[config.mk]
export PLATFORM = ihp-sg13g2
export DESIGN_NAME = led_breathe_flat
export DESIGN_NICKNAME = d
export VERILOG_FILES = /design/src/rtl/led_breathe_if.sv /design/src/rtl/led_breathe.sv /design/src/flat_wrapper.sv
export SDC_FILE = /design/constraint.sdc
export NUM_CORES = 1
export LEC_CHECK = 0
export ABC_CLOCK_PERIOD_IN_PS = 1300
export BUFFER_PORTS_ARGS = -buffer_cell sg13g2_buf_4
export CAP_MARGIN = 30
export CORE_MARGIN = 24
export CORE_UTILIZATION = 58
export CTS_CLUSTER_SIZE = 6
export DETAILED_ROUTE_END_ITERATION = 7
export PLACE_DENSITY = 0.88
export SLEW_MARGIN = 40
export SYNTH_ARGS = -nofsm -noshare
export SYNTH_HDL_FRONTEND = slang
export SYNTH_SLANG_ARGS = --single-unit
[constraint.sdc]
create_clock -name CLK_100MHz -period 1.3 [get_ports CLK_100MHz]
set_input_delay 0.26 -clock CLK_100MHz [delete_from_list [all_inputs] [get_ports CLK_100MHz]]
set_output_delay 0.26 -clock CLK_100MHz [all_outputs]
set_load 0.02 [all_outputs]
[src/rtl/led_breathe_if.sv]
`default_nettype none
// ============================================================================
// Module      : led_breathe_if
// Description : Control and status bundle of the breathing-LED block.
// Revision    : 1.0 - initial release
// ============================================================================
interface led_breathe_if #(
  parameter int PWM_BITS = 8
);
  logic                EN;
  logic                TICK_IN;
  logic                LED;
  logic [PWM_BITS-1:0] DUTY;
  logic [2:0]          STATE;
  logic                CYCLE_DONE;

  modport master (
    output EN, TICK_IN,
    input  LED, DUTY, STATE, CYCLE_DONE
  );

  modport slave (
    input  EN, TICK_IN,
    output LED, DUTY, STATE, CYCLE_DONE
  );
endinterface
`default_nettype wire

[src/rtl/led_breathe.sv]
`default_nettype none
// ============================================================================
// Module      : led_breathe
// Description : Tick-stepped ramp FSM driving a PWM LED (rise/hold/fall/hold).
// Revision    : 1.0 - initial release
// ============================================================================
module led_breathe #(
  parameter int PWM_BITS   = 8,
  parameter int STEP       = 16,
  parameter int HOLD_TICKS = 2
) (
  input  logic          CLK_100MHz,
  input  logic          RST,
  led_breathe_if.slave  bus
);

  typedef enum logic [2:0] {
    IDLE    = 3'd0,
    RISE    = 3'd1,
    HOLD_HI = 3'd2,
    FALL    = 3'd3,
    HOLD_LO = 3'd4
  } state_t;

  localparam int                  HOLD_W    = (HOLD_TICKS > 1) ? $clog2(HOLD_TICKS) : 1;
  localparam logic [PWM_BITS-1:0] MAX       = {PWM_BITS{1'b1}};
  localparam logic [PWM_BITS:0]   STEP_X    = (PWM_BITS+1)'(STEP);
  localparam logic [HOLD_W-1:0]   HOLD_LAST = HOLD_W'(HOLD_TICKS - 1);

  state_t              state_q, state_d;
  logic [PWM_BITS-1:0] duty_q, duty_d;
  logic [HOLD_W-1:0]   hold_q, hold_d;
  logic                done_q, done_d;
  logic                tick_q;
  logic                tick;
  logic [PWM_BITS-1:0] pwm_cnt;
  logic                led_q;
  logic [PWM_BITS:0]   sum;

  assign tick = bus.TICK_IN & ~tick_q;
  // One spare bit so the saturation check sees the carry out of the add.
  assign sum  = {1'b0, duty_q} + STEP_X;

  always_comb begin
    state_d = state_q;
    duty_d  = duty_q;
    hold_d  = hold_q;
    done_d  = 1'b0;
    if (!bus.EN) begin
      state_d = IDLE;
      duty_d  = '0;
      hold_d  = '0;
    end else begin
      case (state_q)
        IDLE: begin
          state_d = RISE;
          duty_d  = '0;
          hold_d  = '0;
        end
        RISE: if (tick) begin
          if (sum >= {1'b0, MAX}) begin
            duty_d  = MAX;
            state_d = HOLD_HI;
            hold_d  = '0;
          end else begin
            duty_d = sum[PWM_BITS-1:0];
          end
        end
        HOLD_HI: if (tick) begin
          if (hold_q == HOLD_LAST) begin
            state_d = FALL;
            hold_d  = '0;
          end else begin
            hold_d = hold_q + HOLD_W'(1);
          end
        end
        FALL: if (tick) begin
          if ({1'b0, duty_q} <= STEP_X) begin
            duty_d  = '0;
            state_d = HOLD_LO;
            hold_d  = '0;
          end else begin
            duty_d = duty_q - STEP_X[PWM_BITS-1:0];
          end
        end
        HOLD_LO: if (tick) begin
          if (hold_q == HOLD_LAST) begin
            state_d = RISE;
            hold_d  = '0;
            done_d  = 1'b1;
          end else begin
            hold_d = hold_q + HOLD_W'(1);
          end
        end
        default: begin
          state_d = IDLE;
          duty_d  = '0;
          hold_d  = '0;
        end
      endcase
    end
  end

  // tick_q resets high so a divider output already high at release is not a tick.
  always_ff @(posedge CLK_100MHz) begin
    if (RST) begin
      tick_q  <= 1'b1;
      pwm_cnt <= '0;
      led_q   <= 1'b0;
      state_q <= IDLE;
      duty_q  <= '0;
      hold_q  <= '0;
      done_q  <= 1'b0;
    end else begin
      tick_q  <= bus.TICK_IN;
      pwm_cnt <= pwm_cnt + PWM_BITS'(1);
      led_q   <= (pwm_cnt < duty_q);
      state_q <= state_d;
      duty_q  <= duty_d;
      hold_q  <= hold_d;
      done_q  <= done_d;
    end
  end

  assign bus.LED        = led_q;
  assign bus.DUTY       = duty_q;
  assign bus.STATE      = state_q;
  assign bus.CYCLE_DONE = done_q;

endmodule
`default_nettype wire

[src/flat_wrapper.sv]
// flat-port wrapper written by rule: the top's interface ports become plain ports
module led_breathe_flat 
#(
  parameter int PWM_BITS   = 8,
  parameter int STEP       = 16,
  parameter int HOLD_TICKS = 2
)
  (CLK_100MHz, RST, bus_EN, bus_TICK_IN, bus_LED, bus_DUTY, bus_STATE, bus_CYCLE_DONE);
  led_breathe_if #(.PWM_BITS(PWM_BITS)) bus_i ();
  input  logic CLK_100MHz;
  input  logic RST;
  input wire logic [$bits(bus_i.EN)-1:0] bus_EN;
  input wire logic [$bits(bus_i.TICK_IN)-1:0] bus_TICK_IN;
  output wire logic [$bits(bus_i.LED)-1:0] bus_LED;
  output wire logic [$bits(bus_i.DUTY)-1:0] bus_DUTY;
  output wire logic [$bits(bus_i.STATE)-1:0] bus_STATE;
  output wire logic [$bits(bus_i.CYCLE_DONE)-1:0] bus_CYCLE_DONE;
  assign bus_i.EN = bus_EN;
  assign bus_i.TICK_IN = bus_TICK_IN;
  assign bus_LED = bus_i.LED;
  assign bus_DUTY = bus_i.DUTY;
  assign bus_STATE = bus_i.STATE;
  assign bus_CYCLE_DONE = bus_i.CYCLE_DONE;
  led_breathe #(.PWM_BITS(PWM_BITS), .STEP(STEP), .HOLD_TICKS(HOLD_TICKS)) u_core (.CLK_100MHz(CLK_100MHz), .RST(RST), .bus(bus_i));
endmodule
* Yosys cells after proc, flatten, opt, wreduce, memory -nomap -nowiden
Cells that the tools add are included.
Widths: inputs -> output; s select.
** Operators by class
- Eq/ne operators :: 13
- Reduce and logical (&&, ||, !) cells :: 7
- Bitwise gates (word level) :: 6
- Muxes and demuxes :: 22
- $add $sub $neg :: 4
- Magnitude comparators :: 3
** Operator list (number)
- $mux 8 :: 4
- $mux 3 :: 8
- $pmux 8 s3 :: 1
- $ne 2x1->1 const B :: 9
- $pmux 3 s5 :: 1
- $add 8x5->9 const B :: 1
- $ge 9x8->1 const B :: 1
- $add 8x1->8 const B :: 1
- $le 8x5->1 const B :: 1
- $lt 8x8->1 :: 1
- $reduce_and 8->1 :: 1
- $sub 8x5->8 const B :: 1
- $mux 1 :: 7
- $eq 3x2->1 const B :: 2
- $not 1->1 :: 5
- $reduce_and 5->1 :: 1
- $reduce_or 2->1 :: 2
- $reduce_or 4->1 :: 1
- $eq 3x1->1 const B :: 1
- $eq 3x3->1 const B :: 1
- $logic_not 3->1 :: 1
- $pmux 1 s3 :: 1
- $reduce_and 3->1 :: 1
- $add 1x1->1 const B :: 1
- $and 1x1->1 :: 1
** Word-level totals
- Input port bits :: 4
- Word-level logic and storage cells :: 62
- Output and inout port bits :: 13
- Flip-flop bits (word level) :: 23

* Logic depth before layout (Yosys ltp)
Gate-level depths: netlist of run 1.
- Depth in word-level cells :: 5
- Mapped depth :: 6
- Depth with buffers taken out :: 4

* Worst setup path before layout of run 1
No wires, ideal clock.
- Kind :: flip-flop to flip-flop
- Start point :: register u_core.duty_q[6] (netlist: u_core.bus.DUTY[6])
- End point :: register u_core.state_q[0] (netlist: u_core.bus.STATE[0])
- Data required time :: 1.178 ns
- Setup time :: 0.122 ns
- Path slack :: 0.242 ns
- Buffers on the path :: 1
- Data arrival time :: 0.936 ns
- Clock period less this slack :: 1.058 ns
- Stages on the path, launching flop included :: 6
- Path through :: dfrbpq_1 buf_8 and3_1 nand2_1 a221oi_1 mux2_1
** On the way
- Longest elaborated chain between the ends :: 4
- Elaborated cells on any way between the ends :: 6
- Classes of those cells :: 1 x add/sub; 2 x order compare; 2 x eq/ne; 1 x reduce/logical
** RTL lines
- start: declaration :: RTL line led_breathe.sv:31 : logic [PWM_BITS-1:0] duty_q, duty_d;
- start signal: assignment :: RTL line led_breathe.sv:119 : duty_q <= duty_d;
- $add 8x5->9 :: RTL line led_breathe.sv:42 : assign sum = {1'b0, duty_q} + STEP_X;
- $ge 9x8->1 :: RTL line led_breathe.sv:61 : if (sum >= {1'b0, MAX}) begin
- $ne 2x1->1 (no line)
- $reduce_and 8->1 (no line) *
- end signal: assignment :: RTL line led_breathe.sv:118 : state_q <= state_d;
- end: declaration :: RTL line led_breathe.sv:30 : state_t state_q, state_d;
Mark *: on every way between the ends. The rest lies on a longest branch, timed or not.
A chain may end at the register's enable or synchronous reset.

* Worst setup path in the final report of run 1
- Start point :: register u_core.state_q[1] (netlist: u_core.bus.STATE[1])
- End point :: register u_core.hold_q
** On the way
- Longest elaborated chain between the ends :: 4
- Elaborated cells on any way between the ends :: 12
- Classes of those cells :: 9 x eq/ne; 1 x mux; 2 x reduce/logical
** RTL lines
- $eq 3x2->1 or $eq 3x3->1 (tied branches) :: RTL line led_breathe.sv:54 : case (state_q)
- $reduce_or 2->1 (no line)
- $ne 2x1->1 (no line)
- $reduce_and 5->1 (no line)
- end signal: assignment :: RTL line led_breathe.sv:120 : hold_q <= hold_d;
- end: declaration :: RTL line led_breathe.sv:32 : logic [HOLD_W-1:0] hold_q, hold_d;
Several ways; a longest one is shown, not always the timed one.

==> summary.txt, run 1 <==
GRT
  – Pin count of the biggest net entering global routing: 9
  – First-pass GRT wire length: 7034 um
  – Initial antenna violation count: 0
  – Global-route usage over all layers: 5.302%
  – Total grt overflow: 0
  – Vias in the first global route: 1,117

Finish
  – Non-Filler Instances: 184
  – Register area: 979.8 sq um
  – Fillers: 163
  – Final Util: 73.99%
  – Share of post-route cells with drive strength above 1: 15.22%
  – Area delta synth->final: 14.85%
  – Antenna cell count: 0
  – Nets: 190
  – Footprint of the multi-input gates: 1145 sq um

Clock tree
  – Hold buffers post-CTS: 0
  – Clock Pin Slew Worst Setup and Hold Paths: 0.06 ns
  – H-tree Lvls: 2
  – CTS tree: done
  – Skew-Pair Late Insertion Delay: 0.19 ns
  – CTS Sinks: 20
  – CTS max path bufs: 2
  – Clock root buffer: buf_2
  – Post-cts sizing count: 0
  – Buffer count from post-CTS setup fixing: 0
  – Clock buffer count from CTS: 5

Yosys
  – Mux share of post-synthesis cell area: 1.580%
  – Count of different cell masters after synthesis: 34
  – Most numerous cell in the Yosys netlist: dfrbpq_1
  – Synthesized netlist cell count: 146
  – Synthesized cell area: 2297 sq um
  – Post-synth top area share: 42.66%
  – Synth Flop Type: dfrbpq_1
  – Largest family of logic cells by synthesized area: simple AND/OR/NAND/NOR gates
  – Post-synthesis simple-gate area fraction: 30.96%
  – Xor/xnor share of the synthesized area: 5.055%
  – Total number of yosys warnings: 1
  – Synth cell count leaders: dfrbpq_1 (20), nor2_1 (11), nand2_1 (10)
  – Largest area contributor in the netlist: dfrbpq_1
  – Sequential fraction of the synthesis area: 42.66%
  – Register bit total from synthesis: 20
  – Top cells by area, synth: dfrbpq_1 (43%), a221oi_1 (4.4%), nand2b_1 (3.6%)
  – Syn_area_per_cell: 15.73 sq um
  – Compound-cell area share of the yosys netlist: 12.24%

Route
  – DRC: 0
  – Total iterations of the first detailed-routing run: 4
  – Post-DRT Antenna Nets: 0
  – DRT Metal2 WL: 2396 um
  – DR WL Metal3: 1605 um
  – DR top layer: Metal5
  – Via count: 1,180
  – Vias/cell: 6.413
  – Initial drt markers: 126
  – Final wirelength: 4366 um
  – Metal4 wire length: 356 um
  – DR WL/cell: 23.73 um

Worst setup path
  – CP max FO: 7
  – Start of the worst register-to-register path: u_core.bus.STATE[1]$_SDFFE_PP0P_
  – Crit end category: register
  – Slowest-stage cell, CP: dfrbpq_1
  – Worst Setup SP: u_core.bus.STATE[1]$_SDFFE_PP0P_
  – Critical Path End: u_core.hold_q$_SDFFE_PP0P_
  – CP Buf/Inv Count: 2
  – Reg2Reg Setup Slack: 0.12 ns
  – Crit path required time: 1.38 ns
  – Worst setup SP type: register
  – RR Endpoint: u_core.hold_q$_SDFFE_PP0P_
  – Cell Chain, Critical Path: buf_1, inv_1, and2_1, a221oi_1, mux2_1
  – CP top delay family: flip-flops
  – Worst path arrival time: 1.26 ns
  – CP Class: reg -> reg
  – Max stage delay on crit path: 0.26 ns
  – Levels on crit path: 5
  – Reg2reg path depth: 5

Timing
  – Slew Viols, Final: 0
  – Min cycle time layout: 1.178 ns
  – Fmax: 0.8492 GHz
  – RSZ-0062 raised after global routing: false
  – Worst Max-Slew Pin Slew: 0.2246 ns
  – Hold slack: 0.2522 ns
  – Setup TNS: 0 ns
  – Setup-failing EPs final: 0
  – Pins over their fanout limit: 0
  – Fin crit share: 90.59%
  – Max-slew headroom: 91.04%
  – Hold Violations, Final: 0
  – Fin Clk Skew: 0.007407 ns

Power and ir drop
  – VDD IR max: 2300 uV
  – Clock group share of total power: 17.4%
  – Int Pwr: 966.0 uW
  – Static leakage: 70.10 nW
  – Combinational Power Share: 8.6%
  – Final Power: 1.157 mW
  – Seq pwr share: 74.0%
  – Power density over cell area: 438.7 nW/um^2
  – Sw frac: 16.53%
  – Sw Pwr: 191.3 uW

Placed design
  – Post-Place Cells: 179
  – Input/output buffers: 16
  – Routability cong.: 0.5093
  – Detail Placement HPWL: 3511 um

Floorplanning
  – Width of the die: 110.9 um
  – I/O pin count: 17
  – TAP cells: 0
  – Full die area: 12,310 sq um
  – Die height: 110.9 um
  – Initial core utilization: 64.43%
  – FP Rows: 15
  – Core area: 3565 sq um

Min path
  – HP Class: in -> reg

Run
  – Max-cap violation count: 0

Status
  – Status: complete, no violations
[flip-flops by register name, summed over array words and instances (netlist names)]
signal                 count
u_core.bus.STATE           3
u_core.bus.CYCLE_DONE      1
u_core.bus.LED             1
u_core.bus.DUTY            5
u_core.hold_q              1
u_core.tick_q              1
u_core.pwm_cnt             8
[kinds of logic (layout without fill, tap and decap cells)]
group / Yosys count / in the layout
AND/OR/NAND/NOR: 74 / 74
multiplexers: 2 / 2
AO/OA/AOI/OAI: 25 / 25
flip-flops: 20 / 20
XOR/XNOR: 8 / 8
other: 1 / 20
buffers and inverters: 16 / 35
[through the flow]
| step | setup slack, ns | area (sq um) |
|---|---|---|
| finish | 0.1224 | 2638 |
| floorplan | 0.2416 | 2435 |
| global placement | 0.2235 | 2593 |
| global route | 0.04289 | 2638 |
| detailed placement | 0.1616 | 2593 |
| CTS | 0.1432 | 2638 |
[power groups by stage]
stage,Combinational [mW],Clock (mW),Sequential [mW]
finish,0.0995,0.202,0.856
CTS,0.0968,0.214,0.855
detailed placement,0.0965,0,0.869
global route,0.110,0.239,0.855
floorplan,0.0692,0,0.869
global placement,0.0934,0,0.869
[cell usage in the layout (no fill, tap or decap), types with 6 or more instances in the layout]
master / Yosys / final
o21ai_1: 8 / 8
dfrbpq_1: 20 / 20
buf_1: 4 / 8
buf_4: 1 / 16
a221oi_1: 7 / 7
nor2_1: 11 / 11
nand2b_1: 9 / 9
inv_1: 6 / 6
tiehi: 1 / 20
nand2_1: 10 / 10
nor3_1: 6 / 6
nor2b_1: 6 / 6
[worst min-delay path by stage]
stage	from	to	depth (start not counted)
floorplan	u_core.pwm_cnt[0]$_SDFF_PP0_	u_core.pwm_cnt[0]$_SDFF_PP0_	1
detailed placement	u_core.pwm_cnt[7]$_SDFF_PP0_	u_core.pwm_cnt[7]$_SDFF_PP0_	2
global route	bus_TICK_IN	u_core.tick_q$_SDFF_PP1_	2
CTS	bus_TICK_IN	u_core.tick_q$_SDFF_PP1_	2
finish	bus_TICK_IN	u_core.tick_q$_SDFF_PP1_	2
global placement	u_core.pwm_cnt[7]$_SDFF_PP0_	u_core.pwm_cnt[7]$_SDFF_PP0_	2
[cell type report]
class                   instances  area share (%)
tie cells                      20           5.502
flip-flops and latches         20           37.14
clock buffers                   5           1.719
inverters                       6           1.238
multi-input cells             109           43.40
repair buffers                 24           11.00
[routing by layer]
metal,vias up,global-route usage [%]
Metal1,573,-
Metal2,526,15.21
Metal3,79,6.921
Metal4,2,0.1152
Metal5,-,0
Note: power is estimated with default switching activity, not from simulation.
==> inputs of run 2 (changes only) <==
Settings changed: ABC_CLOCK_PERIOD_IN_PS 1300 to 950, CORE_MARGIN 24 to 20, CORE_UTILIZATION 58 to 52, PLACE_DENSITY 0.88 to 0.84.
Clock period 1.3 ns to 0.95 ns, I/O delays scaled along.
==> summary.txt, run 2 (synthesis results as in run 1) <==
Min path
  – Hold depth: 2
  – HP Class: in -> reg

Floorplanning
  – Full die area: 11,330 sq um
  – Width of the die: 106.5 um
  – Die height: 106.5 um
  – I/O pin count: 17
  – Core area: 4006 sq um
  – Initial core utilization: 57.34%
  – TAP cells: 0
  – FP Rows: 16

Timing
  – Setup-failing EPs final: 7
  – Fin Clk Skew: 0.01331 ns
  – RSZ-0062 raised after global routing: true
  – Fmax: 0.8989 GHz
  – Worst Max-Slew Pin Slew: 0.2753 ns
  – Min cycle time layout: 1.112 ns
  – Hold Violations, Final: 0
  – Slew Viols, Final: 0
  – Fin crit share: 117.1%
  – Max-slew headroom: 89.02%
  – Setup WS post-layout: -0.1625 ns
  – Pins over their fanout limit: 0

Power and ir drop
  – Int Pwr: 1.382 mW
  – Static leakage: 82.77 nW
  – Sw frac: 18.06%
  – Combinational Power Share: 10.8%
  – Seq pwr share: 69.1%
  – Sw Pwr: 304.6 uW
  – Power density over cell area: 554.7 nW/um^2
  – Final Power: 1.687 mW
  – Clock group share of total power: 20.1%
  – VDD IR max: 5824 uV

Route
  – Total iterations of the first detailed-routing run: 4
  – DR WL/cell: 22.35 um
  – Post-DRT Antenna Nets: 0
  – Metal4 wire length: 667 um
  – Vias/cell: 5.817
  – DRT Metal2 WL: 2490 um
  – Via count: 1,332
  – Initial drt markers: 127
  – DR WL Metal3: 1960 um
  – Final wirelength: 5118 um
  – DRC: 0

GRT
  – First-pass GRT wire length: 7466 um
  – Total grt overflow: 0
  – Global-route usage over all layers: 6.155%
  – Initial antenna violation count: 0
  – Vias in the first global route: 1,232
  – Pin count of the biggest net entering global routing: 9

Finish
  – Largest Register: u_core.pwm_cnt
  – Area delta synth->final: 32.39%
  – Non-Filler Instances: 229
  – Antenna cell count: 0
  – Max reg flops: 8
  – Most common cell after layout, fill and taps aside: buf_1
  – Share of post-route cells with drive strength above 1: 22.27%
  – Nets: 232
  – Commonest cells after routing, fill and taps aside: buf_1 (41), tiehi (20), buf_4 (17)

Placed design
  – Routability cong.: 0.4582
  – Input/output buffers: 16
  – Post-Place Cells: 204
  – Place WS: -0.08091 ns
  – Detail Placement HPWL: 3406 um

Worst setup path
  – Reg2reg path depth: 6
  – CP Class: reg -> reg
  – Crit end category: register
  – Worst path arrival time: 1.18 ns
  – Worst setup SP type: register
  – Crit path required time: 1.02 ns
  – CP max FO: 6

Clock tree
  – Skew-Pair Late Insertion Delay: 0.20 ns
  – Clock Pin Slew Worst Setup and Hold Paths: 0.08 ns
  – Clock buffer count from CTS: 5
  – Clock root buffer: buf_2
  – CTS max path bufs: 2
  – H-tree Lvls: 2
  – CTS Sinks: 20
  – CTS tree: done
  – Hold buffers post-CTS: 0

Status
  – Status: complete, but fails checks
  – Failing checks: negative setup slack

Run
  – Max-cap violation count: 0
run 2: cell count changes in the layout (fill, tap and decap cells not counted), moves of 2 or more:
| cell | change |
|---|---|
| buf_1 | +33 |
| buf_2 | +10 |
| dfrbpq_1 | -6 |
| dfrbpq_2 | +6 |
| nor3_1 | -2 |
| nor3_2 | +2 |
run 2: what timing repair did:
item                                   4_1_cts  5_1_grt
pin swaps                                   10       11
gates cloned                                 0        0
setup endpoints to repair                    8       11
setup buffers                               10        8
endpoints found under the hold margin        0        0
resized for setup                            4        9
run 2: power groups by stage:
stage,registers [mW],logic (mW),clock network (mW)
finish,1.16,0.182,0.340
global route,1.16,0.198,0.387
CTS,1.17,0.165,0.345
detailed placement,1.19,0.154,0
global placement,1.18,0.149,0
floorplan,1.19,0.0946,0
run 2: routing by layer:
layer	global-route usage, %	vias up	part of all wire, %
Metal1	-	659	-
Metal2	16.02	574	49
Metal3	8.784	99	38
Metal4	0.8757	0	13
Metal5	0	-	0
run 2: worst max-delay path, cell delays in order (launching register included):
cell and delay, ns:
dfrbpq_2 0.23, xor2_1 0.11, a22oi_1 0.23, buf_1 0.14, buf_2 0.10, o21ai_1 0.09
a21oi_1 0.09
run 2: metrics by stage:
| stage | area (sq um) | TNS, ns | util [%] | hold WS, ns |
|---|---|---|---|---|
| after global placement | 2789 | -0.06277 | 69.61 | 0.2959 |
| final | 3041 | -0.8036 | 75.91 | 0.1337 |
| after floorplan | 2442 | -0.1160 | - | 0.2809 |
| after CTS | 2939 | -0.2112 | 73.37 | 0.1233 |
| after global routing | 3041 | -1.199 | 75.91 | 0.1107 |
| after detailed placement | 2789 | -0.4056 | 69.61 | 0.3044 |
run 2: area by class of cell:
| type | count | area [sq um] |
|---|---|---|
| fill | 163 | 965.3 |
| tie | 20 | 145.2 |
| multi-input combinational | 109 | 1167 |
| timing repair buffer | 66 | 636.9 |
| clock buffer | 8 | 67.13 |
| sequential | 20 | 990.7 |
| inverter | 6 | 34.47 |
run 2: worst paths after layout:
kind / startpoint / endpoint / slack (ns)
setup / recovery: u_core.bus.STATE[2]$_SDFFE_PP0P_ / u_core.bus.DUTY[5]$_SDFFE_PP0P_ / -0.16
hold / removal: RST / u_core.pwm_cnt[6]$_SDFF_PP0_ / 0.13
setup reg to reg: u_core.bus.STATE[2]$_SDFFE_PP0P_ / u_core.bus.DUTY[5]$_SDFFE_PP0P_ / -0.16
hold reg to reg: u_core.pwm_cnt[7]$_SDFF_PP0_ / u_core.pwm_cnt[7]$_SDFF_PP0_ / 0.32
==> inputs of run 3 (changes only) <==
Settings changed: ABC_AREA from default to 1, CORE_UTILIZATION 52 to 51, CTS_CLUSTER_SIZE 6 to 4, PLACE_DENSITY 0.84 to 0.83.
==> summary.txt, run 3 <==
Run
  – Max-cap violation count: 0

GRT
  – First-pass GRT wire length: 6458 um
  – Total grt overflow: 0
  – Initial antenna violation count: 0
  – Pin count of the biggest net entering global routing: 9
  – Global-route usage over all layers: 5.421%
  – Vias in the first global route: 1,079

Finish
  – Footprint of the multi-input gates: 987.0 sq um
  – Nets: 225
  – Area delta synth->final: 33.79%
  – Fillers: 181
  – Commonest cells after routing, fill and taps aside: buf_1 (26), tiehi (20), nand2_1 (18)
  – Most common cell after layout, fill and taps aside: buf_1
  – Register area: 996.1 sq um
  – Share of post-route cells with drive strength above 1: 32.88%
  – Max reg flops: 8
  – Largest Register: u_core.pwm_cnt
  – Antenna cell count: 0

Min path
  – Hold_sp: RST
  – Hold depth: 2
  – Hold Path End: u_core.pwm_cnt[1]$_SDFF_PP0_
  – HP Class: in -> reg

Power and ir drop
  – Final Power: 3.247 mW
  – Static leakage: 82.86 nW
  – Sw frac: 33.12%
  – Clock group share of total power: 10.5%
  – Power density over cell area: 1156 nW/um^2
  – Combinational Power Share: 45.8%
  – Int Pwr: 2.172 mW
  – Seq pwr share: 43.7%
  – Sw Pwr: 1.076 mW
  – VDD IR max: 12,100 uV

Placed design
  – Detail Placement HPWL: 3002 um
  – Routability cong.: 0.4735
  – Input/output buffers: 16

Floorplanning
  – FP Rows: 16
  – Initial core utilization: 54.37%
  – Die height: 104.2 um
  – TAP cells: 0
  – Width of the die: 104.2 um
  – Core area: 3861 sq um
  – I/O pin count: 17
  – Full die area: 10,850 sq um

Route
  – DR WL Metal3: 1419 um
  – DR WL/cell: 19.23 um
  – Final wirelength: 4270 um
  – DRC: 0
  – Vias/cell: 5.216
  – Metal4 wire length: 373 um
  – Via count: 1,158
  – DR top layer: Metal5
  – Initial drt markers: 50
  – Total iterations of the first detailed-routing run: 4
  – DRT Metal2 WL: 2447 um
  – Post-DRT Antenna Nets: 0

Worst setup path
  – Worst path arrival time: 1.05 ns
  – Cell Chain, Critical Path: nand2_2, nor2_2, nand2_2, nand2_2, nand2_2, nor2_2, buf_2, nand3_1, nand2_1, nor2b_1
  – CP Class: reg -> reg
  – Crit path required time: 1.04 ns
  – Crit end category: register
  – Reg2Reg Setup Slack: -0.02 ns
  – Start of the worst register-to-register path: u_core.bus.DUTY[5]$_SDFFE_PP0P_
  – Slowest-stage cell, CP: dfrbpq_2
  – Reg2reg path depth: 10
  – CP max FO: 4
  – Worst setup SP type: register
  – Worst Setup SP: u_core.bus.DUTY[5]$_SDFFE_PP0P_
  – CP most frequent cell: nand2_2
  – RR Endpoint: u_core.bus.STATE[0]$_SDFFE_PP0P_
  – Max stage delay on crit path: 0.23 ns

Yosys
  – Synthesized cell area: 2099 sq um
  – Register bit total from synthesis: 20
  – Synthesized netlist cell count: 151
  – Synth Flop Type: dfrbpq_1
  – Top cells by area, synth: dfrbpq_1 (47%), nand2_1 (7.3%), nand2_2 (6.2%)
  – Most numerous cell in the Yosys netlist: nand2_1
  – Synth cell count leaders: nand2_1 (21), dfrbpq_1 (20), inv_1 (17)
  – Sequential fraction of the synthesis area: 46.67%
  – Count of different cell masters after synthesis: 22
  – Largest area contributor in the netlist: dfrbpq_1
  – Syn_area_per_cell: 13.90 sq um
  – Post-synth top area share: 46.67%
  – Total number of yosys warnings: 1

Timing
  – Slew Viols, Final: 0
  – Fin Clk Skew: 0.003797 ns
  – Hold Violations, Final: 0
  – Max-slew headroom: 93.19%
  – Worst Max-Slew Pin Slew: 0.1709 ns
  – Pins over their fanout limit: 0
  – Fmax: 1.035 GHz
  – Setup WS post-layout: -0.01662 ns
  – RSZ-0062 raised after global routing: true
  – Setup-failing EPs final: 4
  – Hold slack: 0.1561 ns
  – Fin crit share: 101.7%
  – Min cycle time layout: 0.9666 ns

Status
  – Status: complete, but fails checks
  – Failing checks: negative setup slack

Clock tree
  – CTS tree: done
  – CTS Sinks: 20
  – Clock buffer count from CTS: 5
  – Hold buffers post-CTS: 0
  – Clock Pin Slew Worst Setup and Hold Paths: 0.07 ns
  – Clock root buffer: buf_2
  – CTS max path bufs: 2
  – H-tree Lvls: 2
  – Skew-Pair Late Insertion Delay: 0.19 ns
run 3: cell types whose count changed after synthesis, sizes merged, moves of 6 or more:
cell    before  now
nand2       10   33
nand2b      11    3
nor2        11   20
buf         10    3
inv          6   22
or2          6    0
a221oi       7    0
run 3: worst max-delay path, delay by kind of cell (launching register included):
kind / cells / cell delay (ns)
buf+inv: 1 / 0.11
flops: 1 / 0.23
simple gates: 9 / 0.53
run 3: worst max-delay path by stage:
stage,end,depth (start not counted)
after floorplan,u_core.bus.DUTY[2]$_SDFFE_PP0P_,7
after global placement,u_core.bus.STATE[2]$_SDFFE_PP0P_,9
after detailed placement,u_core.bus.STATE[1]$_SDFFE_PP0P_,9
after CTS,u_core.bus.STATE[0]$_SDFFE_PP0P_,9
after global routing,u_core.hold_q$_SDFFE_PP0P_,9
final,u_core.bus.STATE[0]$_SDFFE_PP0P_,10
run 3: per-stage QoR:
stage	area, sq um	setup TNS [ns]	utilization, %	worst slack [ns]	cells
finish	2809	-0.04533	72.74	-0.01662	222
floorplan	2243	0	-	0.002178	170
global placement	2556	0	66.21	0.02728	197
CTS	2707	-0.002656	70.11	-0.002656	214
detailed placement	2556	-0.07642	66.21	-0.03681	197
global route	2809	-0.6971	72.74	-0.1038	222
run 3: cell families after synthesis:
kind of cell              count (synthesis)  share of synthesized area [%]
xor gates and xnor gates                  1                         0.6915
DFF                                      20                          46.67
and+or+nand+nor                          82                          35.01
other                                     1                         0.3457
buffers and inverters                    25                          7.520
AOI/OAI and AO/OA                        22                          9.762
run 3: layout make-up:
class | count | area share [%]
clock buffers | 8 | 2.390
inverters | 22 | 4.845
multi-input cells | 105 | 35.14
flip-flops and latches | 20 | 35.47
tie cells | 20 | 5.168
repair buffers | 47 | 16.99
run 3: what timing repair did:
action                                  4_1_cts  5_1_grt
endpoints found under the setup margin        9       13
setup buffers                                 9       11
pin swaps                                     4       12
resized for setup                             6       14
run 3: routing by layer:
layer	GRT usage [%]	vias up
Metal5	0	-
Metal4	0.1366	2
Metal3	6.828	63
Metal2	16.03	478
Metal1	-	615
run 3: power groups by stage:
stage          Sequential (mW)  Combinational [mW]  Clock, mW
5_1_grt                   1.43                1.64      0.374
2_1_floorplan             1.50               0.780          0
4_1_cts                   1.41                1.34      0.348
6_report                  1.42                1.49      0.342
3_5_place_dp              1.44                1.24          0
3_3_place_gp              1.43                1.20          0
